$ cat src/rtl/decoder_bo_pkg.sv
// Shared Hamming(15,11) definitions used by the decoder and the matching encoder.
package decoder_bo_pkg;

  localparam int DATA_W = 11;
  localparam int CODE_W = 15;
  localparam int SYN_W  = 4;

  typedef logic [CODE_W-1:0] code_t;
  typedef logic [DATA_W-1:0] data_t;
  typedef logic [SYN_W-1:0]  syn_t;

  // Parity coverage: bit i of a mask is set when code position i+1 has that syndrome bit set.
  localparam code_t PAR_MASK0 = 15'h5555;
  localparam code_t PAR_MASK1 = 15'h6666;
  localparam code_t PAR_MASK2 = 15'h7878;
  localparam code_t PAR_MASK3 = 15'h7F80;

  // Stage-1 register contents: raw codeword plus its syndrome.
  typedef struct packed {
    logic  valid;
    code_t cw;
    syn_t  syn;
  } stage1_t;

  // Stage-2 register contents: what the consumer sees.
  typedef struct packed {
    logic  valid;
    data_t data;
    syn_t  syn;
    logic  err;
  } stage2_t;

  function automatic syn_t syndrome_of(input code_t cw);
    syn_t s;
    s[0] = ^(cw & PAR_MASK0);
    s[1] = ^(cw & PAR_MASK1);
    s[2] = ^(cw & PAR_MASK2);
    s[3] = ^(cw & PAR_MASK3);
    return s;
  endfunction

  // Data bits sit at every non-power-of-two code position.
  function automatic data_t extract_data(input code_t cw);
    return {cw[14:8], cw[6], cw[5], cw[4], cw[2]};
  endfunction

  // Encoder: place data, then the parity bits equal the syndrome of the zero-parity word.
  function automatic code_t encode(input data_t d);
    code_t cw;
    syn_t  s;
    cw = '0;
    cw[2]    = d[0];
    cw[4]    = d[1];
    cw[5]    = d[2];
    cw[6]    = d[3];
    cw[14:8] = d[10:4];
    s = syndrome_of(cw);
    cw[0] = s[0];
    cw[1] = s[1];
    cw[3] = s[2];
    cw[7] = s[3];
    return cw;
  endfunction

endpackage

$ cat src/rtl/decoder_bo_correct.sv
// Single-error correction: flips the bit named by the syndrome and extracts the data field.
module hamming15_correct
  import decoder_bo_pkg::*;
(
  input  code_t cw,
  input  syn_t  syn,
  output data_t data,
  output logic  err
);

  code_t flip;
  code_t fixed;

  // Build a one-hot flip mask from the syndrome (none when the syndrome is zero).
  always_comb begin
    // NOTE: every always_comb output gets a default first so no path leaves it unassigned (no latch).
    flip = '0;
    if (syn != '0) begin
      flip = code_t'(1) << (syn - syn_t'(1));
    end
    fixed = cw ^ flip;
    data  = extract_data(fixed);
    err   = (syn != '0);
  end

endmodule

$ cat src/rtl/decoder_bo.sv
// Two-stage Hamming(15,11) decoder with valid/ready flow control and a saturating error counter.
module decoder_bo
  import decoder_bo_pkg::*;
#(
  parameter int CNT_W = 16
) (
  input  logic             clk,
  input  logic             rst,
  input  logic             in_valid,
  output logic             in_ready,
  input  logic [14:0]      data_in,
  output logic             out_valid,
  input  logic             out_ready,
  output logic [10:0]      data_out,
  output logic [3:0]       syndrome,
  output logic             err_corr,
  input  logic             clr_cnt,
  output logic [CNT_W-1:0] err_cnt
);

  stage1_t          s1_q, s1_d;
  stage2_t          s2_q, s2_d;
  logic [CNT_W-1:0] cnt_q, cnt_d;

  logic  en;
  logic  inc;
  data_t corr_data;
  logic  corr_err;

  hamming15_correct u_correct (
    .cw   (s1_q.cw),
    .syn  (s1_q.syn),
    .data (corr_data),
    .err  (corr_err)
  );

  // Pipeline advance: both stages move together whenever the output slot is free or being taken.
  always_comb begin
    en   = !s2_q.valid || out_ready;
    s1_d = s1_q;
    s2_d = s2_q;
    if (en) begin
      s1_d.valid = in_valid;
      s1_d.cw    = data_in;
      s1_d.syn   = syndrome_of(data_in);
      s2_d.valid = s1_q.valid;
      s2_d.data  = corr_data;
      s2_d.syn   = s1_q.syn;
      s2_d.err   = corr_err;
    end
  end

  // Error counter: counts delivered corrected words, saturates, and a clear beats an increment.
  always_comb begin
    inc   = s2_q.valid && out_ready && s2_q.err;
    cnt_d = cnt_q;
    if (clr_cnt) begin
      cnt_d = '0;
    end else if (inc && (cnt_q != '1)) begin
      cnt_d = cnt_q + 1'b1;
    end
  end

  // State registers with synchronous active-high reset.
  always_ff @(posedge clk) begin
    // NOTE: sequential state uses non-blocking assignments so all flops update from pre-edge values.
    if (rst) begin
      // NOTE: data fields are reset along with the valid flags so the outputs read zero after reset.
      s1_q  <= '0;
      s2_q  <= '0;
      cnt_q <= '0;
    end else begin
      s1_q  <= s1_d;
      s2_q  <= s2_d;
      cnt_q <= cnt_d;
    end
  end

  assign in_ready  = en;
  assign out_valid = s2_q.valid;
  assign data_out  = s2_q.data;
  assign syndrome  = s2_q.syn;
  assign err_corr  = s2_q.err;
  assign err_cnt   = cnt_q;

endmodule

$ cat config.mk
export PLATFORM = ihp-sg13g2
export DESIGN_NAME = decoder_bo
export DESIGN_NICKNAME = d
export VERILOG_FILES = /design/src/rtl/decoder_bo_pkg.sv /design/src/rtl/decoder_bo_correct.sv /design/src/rtl/decoder_bo.sv
export SDC_FILE = /design/constraint.sdc
export NUM_CORES = 1
export LEC_CHECK = 0
export BUFFER_PORTS_ARGS = -buffer_cell sg13g2_buf_2
export CORE_MARGIN = 35
export CORE_UTILIZATION = 39
export DETAILED_ROUTE_END_ITERATION = 8
export PLACE_DENSITY = 0.57
export SYNTH_ARGS = -nofsm -noshare
export SYNTH_HDL_FRONTEND = slang
export SYNTH_SLANG_ARGS = --single-unit
$ cat constraint.sdc
create_clock -name clk -period 3 [get_ports clk]
set_input_delay 0 -clock clk [delete_from_list [all_inputs] [get_ports clk]]
set_output_delay 0 -clock clk [all_outputs]
set_load 0.005 [all_outputs]
Word level (Yosys, flattened, before mapping) --
Cells that the tools add are included.
Cells by class: bitwise logic cells 1, eq/ne operators 1, mux-type cells 1, reduce and logical (&&, ||, !) cells 11, shifts and indexed selects 1, add/sub/neg operators 2
Operators with widths (count):
- $reduce_xor 15->1 | 4
- $add 16x1->16 const B | 1
- $ne 16x16->1 const B | 1
- $mux 15 | 1
- $shl 1x4->15 const A | 1
- $xor 15x15->15 | 1
- $reduce_bool 4->1 | 1
- $sub 4x1->4 const B | 1
- $logic_and 1x1->1 | 3
- $reduce_or 2->1 | 1
- $logic_not 1->1 | 1
- $logic_or 1x1->1 | 1
Word-level totals: input bits 20, register bits 53, output and inout bits 34

Longest topological paths before layout --
Gate-level depths: netlist of the first run.
depth after elaboration 4, depth in mapped cells 6, depth with buffers taken out 5

Cells and area by module --
A second synthesis of the first run with hierarchy kept.
Unflattened totals: cell total of the unflattened synthesis 297, area, all modules 4884.4 um^2
Modules (own cells, without submodules):
- decoder_bo | instances 1, area an instance 4554.1 um^2, cells each 268
- hamming15_correct | instances 1, area an instance 330.2 um^2, cells each 29

Worst setup path after synthesis of the first run --
No wires, ideal clock.
path type register -> register, from reg cnt_q[1] (netlist: err_cnt[1]), to reg cnt_q[10] (netlist: err_cnt[10]), cell stages (with the launch flop) 6, library setup time 0.122 ns, arrival time 0.933 ns, data required time 2.878 ns, clock period less this slack 1.055 ns, path buffers 0, path slack 1.945 ns, path through dfrbpq_1 nand4_1 nor3_2 nand4_1 xor2_1 nor2_1
Between the ends: cells in the longest elaborated chain, start to end 2, elaborated cells between the ends (all ways) 3, classes of those cells 1 x add/sub; 1 x eq/ne; 1 x reduce/logical
Ends and longest elaborated chain:
- start: declaration | RTL line decoder_bo.sv:23 | logic [CNT_W-1:0] cnt_q, cnt_d;
- start signal: assignment | RTL line decoder_bo.sv:75 | cnt_q <= cnt_d;
- parallel branches: the longest is 2 deep, another holds $add 16x1->16
Parallel ways; which one is timed is not known. A chain may end at the register's enable or synchronous reset.

Worst setup path in the final report of the first run --
from reg s2_q, in the netlist out_valid, to reg s1_q[14] (netlist name)
Between the ends: cells in the longest elaborated chain, start to end 2
Ends and longest elaborated chain:
- start: declaration | RTL line decoder_bo.sv:22 | stage2_t s2_q, s2_d;
- start signal: assignment | RTL line decoder_bo.sv:70 | s2_q <= '0;
- start signal: assignment | RTL line decoder_bo.sv:74 | s2_q <= s2_d;
- $logic_not 1->1 | RTL line decoder_bo.sv:39 | en = !s2_q.valid || out_ready;
- $logic_or 1x1->1 | RTL line decoder_bo.sv:39
- end signal: assignment | RTL line decoder_bo.sv:69 | s1_q <= '0;
- end signal: assignment | RTL line decoder_bo.sv:73 | s1_q <= s1_d;
- end: declaration | RTL line decoder_bo.sv:21 | stage1_t s1_q, s1_d;
Every way passes these cells.

==> results of run 1 <==
-- state kept, by name (all words and copies together) (netlist names) --
name and cells:
err_corr 1, syndrome 4, data_out 11, out_valid 1, err_cnt 16, s1_q 16
-- worst max-delay path: stages, from the launching register on --
cell and delay, ns:
sg13g2_dfrbpq_1 0.22, sg13g2_nor2b_1 0.20, sg13g2_inv_1 0.17, sg13g2_buf_1 0.16, sg13g2_buf_1 0.15, sg13g2_buf_1 0.17
sg13g2_nand2_1 0.08, sg13g2_a21oi_1 0.07
-- synthesized netlist by cell type --
library cell     instances  area [um^2]
sg13g2_buf_1            13         94.3
sg13g2_or2_1             1         9.07
sg13g2_a21oi_1          29          263
sg13g2_tiehi             1         7.26
sg13g2_nand2b_1          4         36.3
sg13g2_nor2_1           48          348
sg13g2_xor2_1           21          305
sg13g2_xnor2_1          24          348
sg13g2_nor2b_1           1         9.07
sg13g2_or3_1             1         12.7
sg13g2_o21ai_1           4         36.3
sg13g2_nor3_2            2         32.7
sg13g2_and4_1            3         43.5
sg13g2_nand2_1          39          283
sg13g2_nand3_1           9         81.6
sg13g2_nand4_1           7         76.2
sg13g2_dfrbpq_1         49         2400
sg13g2_and2_1            3         27.2
sg13g2_nor4_1            1         10.9
sg13g2_nor3_1           16          145
sg13g2_and3_1            2         25.4
sg13g2_inv_1             5         27.2
-- logic make-up after synthesis --
kind of cell | Yosys count | synth area share
xor gates and xnor gates | 45 | 0.141
buffers and inverters | 18 | 0.0263
other | 1 | 0.00157
DFF | 49 | 0.519
and+or+nand+nor | 137 | 0.247
AOI/OAI and AO/OA | 33 | 0.0648
-- what timing repair did --
item,4_1_cts,5_1_grt
hold buffers,13,0
resized for setup,0,0
hold endpoints to repair,14,0
setup buffers,0,0
-- placed cells by master, fill, tap and decap left out --
master                instances
sg13g2_nand2_1               39
sg13g2_nor2_1                48
sg13g2_nand2b_1               4
sg13g2_nand3_1                9
sg13g2_or2_1                  1
sg13g2_a21oi_1               29
sg13g2_nor3_2                 2
sg13g2_dfrbpq_1              49
sg13g2_xor2_1                21
sg13g2_and3_1                 2
sg13g2_and4_1                 3
sg13g2_o21ai_1                4
sg13g2_inv_1                 12
sg13g2_buf_4                  9
sg13g2_dlygate4sd3_1         13
sg13g2_nor3_1                16
sg13g2_buf_2                 53
sg13g2_buf_1                 15
sg13g2_nand4_1                7
sg13g2_or3_1                  1
sg13g2_tiehi                 49
sg13g2_nor4_1                 1
sg13g2_and2_1                 3
sg13g2_xnor2_1               24
sg13g2_nor2b_1                1
-- worst paths after layout --
| check | end | slack, ns | depth (start not counted) |
|---|---|---|---|
| max reg2reg | s1_q[14]$_SDFFE_PP0P_ | 1.66 | 7 |
| min | err_cnt[7]$_SDFFE_PP0P_ | 0.02 | 3 |
| min reg2reg | s1_q[19]$_SDFFE_PP0P_ | 0.30 | 2 |
| max | s1_q[14]$_SDFFE_PP0P_ | 1.66 | 7 |
-- power breakdown --
group          total (mW)  internal, mW  switching, mW
logic               0.153        0.0752         0.0773
clock network       0.267         0.118          0.149
registers           0.962         0.935         0.0271
total                1.38          1.13          0.253
-- per-stage QoR --
| stage | instances | cell area, um^2 |
|---|---|---|
| final | 415 | 5850 |
| after global placement | 386 | 5470 |
| after floorplan | 331 | 4970 |
| after detailed placement | 386 | 5470 |
| after global routing | 415 | 5850 |
| after CTS | 415 | 5850 |
-- metal layers --
metal	routed length (um)	part of all wire	global-route usage
Metal5	4	0.00043	0
Metal4	72	0.0077	0
Metal3	4340	0.46	0.0648
Metal2	4960	0.53	0.0996
-- area by class of cell --
| class | count | share of cell area |
|---|---|---|
| Inverter | 5 | 0.00465 |
| Multi-Input combinational cell | 215 | 0.358 |
| Sequential cell | 49 | 0.410 |
| Tie cell | 49 | 0.0608 |
| Clock inverter | 7 | 0.00652 |
| Clock buffer | 9 | 0.0223 |
| Timing Repair Buffer | 81 | 0.137 |
==> results.cfg, run 1 <==
[sta]
setup_total_negative_slack_ns = 0
fin_hold_ws_ns = 0.0176
fanout_violations = 0
finClkSkew_ns = 0.00647
timing_worst_slew_pin_value_ns = 0.240
timing.final.max_slew_violations = 0
period_share = 0.445
clock.fmax_ghz = 0.749
finalCriticalPeriod_ns = 1.34
rsz0062_at_grt = false
layout_setup_ws_ns = 1.66
setup_viol = 0
report.final.hold_viol_count = 0
slew-limit-headroom = 0.904

[floorplanning]
tap-cell-count = 0
core_um2 = 11500
initial_core_util = 0.403
chipHeight_um = 179
die_x_um = 179
num_rows = 28
design.portCount = 54
design.die.area_um2 = 32000

[power_and_ir_drop]
leakagePower_nw = 372
p_total_mw = 1.38
power-per-cell-area_nw_per_um2 = 236
max-vdd-ir-drop_mv = 2.51

[worst_setup_path]
critical_path.startpoint = out_valid$_SDFFE_PP0P_
worst_r2r_start = out_valid$_SDFFE_PP0P_
setup.worst_path.class = flop to flop
crit_fanout = 8
timing.critical_path.from_type = flop
critical_path_required_ns = 3.11
critical_path_arrival_ns = 1.45
critPathCaptureType = flop

[grt]
first_global_vias = 2186
first_pass_grt_wire_length_um = 14300
maximum_number_of_pins_on_one_net_before_global_route_repair = 9
grt.overflow.total = 0
grt_usage = 0.0402
initial_antenna_violation_count = 0

[min_path]
worst_hold_startpoint = clr_cnt
hp-class = input port to flop

[routing]
dr.first_iter.drc_count = 47
wl_per_cell_um = 22.6
vias_per_cell = 5.11
routed_wirelength_um = 9380
firstDrtPassIters = 4
vias_after_detailed_routing = 2121
route.antenna.remaining_nets = 0
post-route-drc-count = 0

[place]
port_buffers = 53
hpwl_um = 7520
gp_routability_congestion = 0.531
pre_cts_ws_ns = 1.66

[finish]
filler_cell_count = 700
nNetsFinal = 430
regArea_um2 = 2400
share_of_final_layout_standard_cells_stronger_than_drive_strength_1 = 0.154
insertedDiodeCount = 0
fin_util = 0.509
synthToLayoutAreaGrowth_pct = 26.5
multiInputGateArea_um2 = 2090

[clock_network]
cts-root-to-sink-buffers = 2
cts_root_buf = sg13g2_buf_4
htreeDepth = 3
cts.sinks = 49
cts.reportedPaths.clkPinSlew_ns = 0.05
tritoncts_clock_tree = done
numCtsBuffers = 9
clk_latency_ns = 0.23

[synth]
ys_ff_latch = 49
synth.cell_area_um2 = 4620
post_synth.cell_area_avg_um2 = 16.3
synth.distinct_cells = 22
synth.yosys.seq_area_share = 0.519
syn-instance-count = 283
synthesis.yosys.warnings = 1

[job]
max_cap_viol_count = 0

[status]
outcome = finished clean
Power figures use the tool's default switching activity.
==> run 2, diff against run 1 <==
--- a/config.mk
+++ b/config.mk
@@ -9,7 +9,7 @@
 export CORE_MARGIN = 35
 export CORE_UTILIZATION = 39
 export DETAILED_ROUTE_END_ITERATION = 8
-export PLACE_DENSITY = 0.57
+export PLACE_DENSITY = 0.6
 export SYNTH_ARGS = -nofsm -noshare
 export SYNTH_HDL_FRONTEND = slang
 export SYNTH_SLANG_ARGS = --single-unit
==> constraint.sdc (replaced) <==
create_clock -name clk -period 1.1 [get_ports clk]
set_input_delay 0 -clock clk [delete_from_list [all_inputs] [get_ports clk]]
set_output_delay 0 -clock clk [all_outputs]
set_load 0.005 [all_outputs]
==> run 2 against run 1 <==
- register-to-register slack lost 1.6 ns
- count of clock-buffer cells in the layout is the same
- power grew to 2.7 times the previous value
- fmax grew 24%
- cell count grew 6.5%
- clock power grew to 2.7 times the previous value
- sequential share of layout area shrank 1.9 points
- critical path type unchanged
- critical endpoint is now err_cnt[1]$_SDFFE_PP0P_
- largest cell class unchanged
==> results.cfg, run 2 (synthesis results as in run 1) <==
[status]
outcome = finished clean

[worst_setup_path]
crit_fanout = 5
timing.critical_path.max_delay_family = simple AND/OR/NAND/NOR gates
critPathCaptureType = flop
r2r.worst_path.cells = 6
r2r_slack_ns = 0.02
path_buf_inv = 1
worst_r2r_start = err_cnt[1]$_SDFFE_PP0P_
reg2reg_to = err_cnt[1]$_SDFFE_PP0P_
timing.critical_path.slowest_cell_delay_ns = 0.22
timing.critical_path.from_type = flop
crit_path_top_delay_cell = sg13g2_and4_2
critical_path_arrival_ns = 1.19
crit_cells = 6
cp_cell_sequence = buf_2 -> and4_1 -> and4_2 -> a21oi_1 -> xnor2_1 -> nor2_1
setup.worst_path.class = flop to flop
critical_path_required_ns = 1.21

[grt]
maximum_number_of_pins_on_one_net_before_global_route_repair = 9
gr-usage-metal3 = 0.0667
use_metal4 = 0
first_pass_grt_wire_length_um = 14900
grt_usage = 0.0421
grt.overflow.total = 0
gr_busiest_metal = Metal2
initial_antenna_violation_count = 0
first_global_vias = 2259
grt.metal2_usage = 0.106

[place]
port_buffers = 53
hpwl_um = 7680
standard_cell_area_after_detailed_placement_um2 = 5650
gp_routability_congestion = 0.519
dp_cells = 409

[routing]
routed_wirelength_um = 9640
route.antenna.remaining_nets = 0
dr.first_iter.drc_count = 74
wl_per_cell_um = 21.8
vias_after_detailed_routing = 2160
post-route-drc-count = 0
firstDrtPassIters = 4
vias_per_cell = 4.89

[finish]
nNetsFinal = 457
synthToLayoutAreaGrowth_pct = 32.5
layout.cells.most_common_list = sg13g2_buf_2 (64), sg13g2_dfrbpq_1 (49), sg13g2_tiehi (49), sg13g2_nor2_1 (48), sg13g2_nand2_1 (39)
fin_cells = 442
insertedDiodeCount = 0
filler_cell_count = 668
mostFrequentLayoutCell = sg13g2_buf_2
share_of_final_layout_standard_cells_stronger_than_drive_strength_1 = 0.190
fin_area_um2 = 6130

[min_path]
hp-class = input port to flop
hold_depth = 5
min_to = err_cnt[0]$_SDFFE_PP0P_
worst_hold_startpoint = out_ready

[floorplanning]
initial_core_util = 0.403
num_rows = 28
chipHeight_um = 179
die_x_um = 179
core_um2 = 11500
tap-cell-count = 0
design.portCount = 54
design.die.area_um2 = 32000

[clock_network]
cts_root_buf = sg13g2_buf_4
cts-root-to-sink-buffers = 2
cts.reportedPaths.clkPinSlew_ns = 0.05
htreeDepth = 3
clk_latency_ns = 0.24
tritoncts_clock_tree = done
numCtsBuffers = 9
cts.sinks = 49

[sta]
finClkSkew_ns = 0.00757
slew-limit-headroom = 0.929
timing.final.max_slew_violations = 0
clock.fmax_ghz = 0.927
report.final.hold_viol_count = 0
timing_worst_slew_pin_value_ns = 0.177
period_share = 0.981
fanout_violations = 0
rsz0062_at_grt = true
finalCriticalPeriod_ns = 1.08
setup_viol = 0

[power_and_ir_drop]
max-vdd-ir-drop_mv = 5.64
leakagePower_nw = 361
p_total_mw = 3.77
power-per-cell-area_nw_per_um2 = 616

[job]
max_cap_viol_count = 0
-- run 2: changes by cell type in the layout (fill, tap and decap cells not counted), sizes merged --
| cell | previous run | this run |
|---|---|---|
| buf | 77 | 104 |
-- run 2: worst max-delay path by stage --
stage	slack (ns)	to	start
final	0.02	err_cnt[1]$_SDFFE_PP0P_	err_cnt[1]$_SDFFE_PP0P_
after detailed placement	-0.02	err_cnt[1]$_SDFFE_PP0P_	err_cnt[1]$_SDFFE_PP0P_
after global routing	-0.08	err_cnt[7]$_SDFFE_PP0P_	err_cnt[0]$_SDFFE_PP0P_
after global placement	-0.005	err_cnt[12]$_SDFFE_PP0P_	err_cnt[4]$_SDFFE_PP0P_
after CTS	0.01	in_ready	out_valid$_SDFFE_PP0P_
after floorplan	0.05	err_cnt[10]$_SDFFE_PP0P_	err_cnt[1]$_SDFFE_PP0P_
-- run 2: power breakdown --
part           switching (mW)  total, mW  internal [mW]
clock                   0.400      0.721          0.321
combinational           0.226      0.445          0.219
sequential             0.0571       2.61           2.55
-- run 2: per-layer routing --
| layer | vias up | routed length [um] |
|---|---|---|
| Metal1 | 1239 | - |
| Metal2 | 900 | 5240 |
| Metal3 | 21 | 4310 |
| Metal4 | 0 | 87 |
| Metal5 | - | 0 |
-- run 2: worst reg2reg max path, stage by stage (launching register included) --
cell,delay [ns]
sg13g2_dfrbpq_1,0.20
sg13g2_buf_2,0.11
sg13g2_and4_1,0.17
sg13g2_and4_2,0.22
sg13g2_a21oi_1,0.10
sg13g2_xnor2_1,0.10
sg13g2_nor2_1,0.06
-- run 2: final cells by class --
cell class | count | area [um^2] | area share
sequential | 49 | 2400 | 0.392
timing repair buffer | 108 | 1060 | 0.173
tie | 49 | 356 | 0.0580
clock inverter | 7 | 38.1 | 0.00622
multi-input combinational | 215 | 2120 | 0.345
clock buffer | 9 | 131 | 0.0213
inverter | 5 | 29.0 | 0.00474
-- run 2: what timing repair did --
action | 4_1_cts | 5_1_grt
gates resized for setup | 4 | 8
setup buffers | 1 | 3
hold buffers | 13 | 0
gates cloned | 0 | 0
setup endpoints to repair | 9 | 40
hold endpoints to repair | 14 | 0
pin swaps | 1 | 9
-- run 2: stage by stage --
stage          utilization  hold WS, ns  worst slack [ns]  TNS [ns]
4_1_cts              0.528       0.0382           0.00958         0
3_5_place_dp         0.492        0.182           -0.0166   -0.0406
3_3_place_gp         0.492        0.183          -0.00473  -0.00473
2_1_floorplan            -        0.110            0.0451         0
6_report             0.534       0.0527            0.0209         0
5_1_grt              0.534       0.0473           -0.0796    -0.475
==> run 3, diff against run 2 <==
--- a/config.mk
+++ b/config.mk
@@ -10,6 +10,7 @@
 export CORE_UTILIZATION = 39
 export DETAILED_ROUTE_END_ITERATION = 8
 export PLACE_DENSITY = 0.6
+export RECOVER_POWER = 50
 export SYNTH_ARGS = -nofsm -noshare
 export SYNTH_HDL_FRONTEND = slang
 export SYNTH_SLANG_ARGS = --single-unit
==> run 3 against run 2 <==
- global-route usage did not move
- cell area fell by 0.86%
- setup slack improved by 0.0018 ns
- clock power barely moved
- sequential cell count did not move
- combinational power fell by 3%
- clock skew barely moved
- non-clock buffer count did not move
- sequential share of layout area rose by 0.34 points
- via count fell by 0.32%
- register-to-register slack barely moved
- critical path type unchanged
- largest power group unchanged
- highest routed layer unchanged
==> results.cfg, run 3 (synthesis results as in run 1) <==
[worst_setup_path]
critical_path.startpoint = err_cnt[1]$_SDFFE_PP0P_
critical_path_required_ns = 1.21
critical_path_arrival_ns = 1.19
timing.critical_path.from_type = flop
setup.worst_path.class = flop to flop
worst_r2r_start = err_cnt[1]$_SDFFE_PP0P_
critPathCaptureType = flop
crit_fanout = 5

[place]
dp_cells = 409
hpwl_um = 7680
port_buffers = 53
pre_cts_ws_ns = -0.0166
gp_routability_congestion = 0.519

[floorplanning]
chipHeight_um = 179
die_x_um = 179
design.die.area_um2 = 32000
initial_core_util = 0.403
design.portCount = 54
num_rows = 28
tap-cell-count = 0
core_um2 = 11500

[clock_network]
clk_latency_ns = 0.24
htreeDepth = 3
cts.reportedPaths.clkPinSlew_ns = 0.05
tritoncts_clock_tree = done
numCtsBuffers = 9
cts-root-to-sink-buffers = 2
cts.sinks = 49
cts_root_buf = sg13g2_buf_4

[finish]
nNetsFinal = 457
filler_cell_count = 678
insertedDiodeCount = 0
mostFrequentLayoutCell = sg13g2_buf_1
synthToLayoutAreaGrowth_pct = 31.4
layout.cells.most_common_list = sg13g2_buf_1 (57), sg13g2_dfrbpq_1 (49), sg13g2_tiehi (49), sg13g2_nor2_1 (48), sg13g2_nand2_1 (39)
share_of_final_layout_standard_cells_stronger_than_drive_strength_1 = 0.124
fin_cells = 442

[grt]
grt.overflow.total = 0
first_global_vias = 2259
initial_antenna_violation_count = 0
first_pass_grt_wire_length_um = 14900
maximum_number_of_pins_on_one_net_before_global_route_repair = 9
grt_usage = 0.0421

[routing]
firstDrtPassIters = 4
vias_per_cell = 4.87
routed_length_on_metal3_um = 4290
post-route-drc-count = 0
drt-metal2-wl_um = 5250
wl_per_cell_um = 21.7
routed-wl-metal4_um = 39
vias_after_detailed_routing = 2153
routed_wirelength_um = 9570
route.antenna.remaining_nets = 0
dr.first_iter.drc_count = 87

[sta]
fanout_violations = 0
report.final.hold_viol_count = 0
finalCriticalPeriod_ns = 1.08
finClkSkew_ns = 0.00751
timing.final.max_slew_violations = 0
rsz0062_at_grt = true
period_share = 0.979
clock.fmax_ghz = 0.928
layout_setup_ws_ns = 0.0227
slew-limit-headroom = 0.928
timing_worst_slew_pin_value_ns = 0.180
setup_viol = 0

[power_and_ir_drop]
max-vdd-ir-drop_mv = 5.64
leakagePower_nw = 360
power-per-cell-area_nw_per_um2 = 619

[min_path]
worst_hold_startpoint = out_ready
hp-class = input port to flop

[job]
max_cap_viol_count = 0

[status]
outcome = finished clean
-- run 3: area by class of cell --
class | instances | area (um^2) | share of cell area
repair buffers | 108 | 1010 | 0.165
flip-flops and latches | 49 | 2400 | 0.395
multi-input cells | 215 | 2120 | 0.348
tie cells | 49 | 356 | 0.0585
inverters | 5 | 29.0 | 0.00478
clock buffers | 9 | 131 | 0.0215
clock inverters | 7 | 38.1 | 0.00627
-- run 3: timing repair --
action,CTS,global route
setup buffers,1,3
pin swaps,1,9
gates cloned,0,0
hold buffers,13,0
hold endpoints to repair,14,0
gates resized for setup,4,8
endpoints found under the setup margin,9,40
-- run 3: worst paths after layout --
kind                            depth (start not counted)  slack, ns                 endpoint
worst min-delay path                                    5       0.05  err_cnt[0]$_SDFFE_PP0P_
worst max-delay path                                    6       0.02  err_cnt[1]$_SDFFE_PP0P_
worst max register to register                          6       0.02  err_cnt[1]$_SDFFE_PP0P_
worst min register to register                          2       0.30    s1_q[19]$_SDFFE_PP0P_
-- run 3: power breakdown --
group | internal [mW] | total, mW | switching (mW)
registers | 2.55 | 2.61 | 0.0565
clock network | 0.321 | 0.721 | 0.400
logic | 0.207 | 0.432 | 0.224
-- run 3: worst max-delay path: stages (launching register included) --
cell	delay [ns]
sg13g2_dfrbpq_1	0.20
sg13g2_buf_2	0.11
sg13g2_and4_1	0.17
sg13g2_and4_2	0.22
sg13g2_a21oi_1	0.10
sg13g2_xnor2_1	0.10
sg13g2_nor2_1	0.06
-- run 3: layer usage --
layer   global-route usage  part of all wire
Metal5                   0                 0
Metal4                   0            0.0041
Metal3              0.0667              0.45
Metal2               0.106              0.55
-- run 3: through the flow --
step | power, mW | TNS (ns) | cell area, um^2 | hold WS [ns] | utilization
final | 3.76 | 0 | 6070 | 0.0537 | 0.529
after global routing | 3.93 | -0.473 | 6070 | 0.0473 | 0.529
after CTS | 3.82 | 0 | 6060 | 0.0382 | 0.528
after detailed placement | 3.06 | -0.0406 | 5650 | 0.182 | 0.492
after global placement | 3.06 | -0.00473 | 5650 | 0.183 | 0.492
after floorplan | 2.89 | 0 | 4970 | 0.110 | -
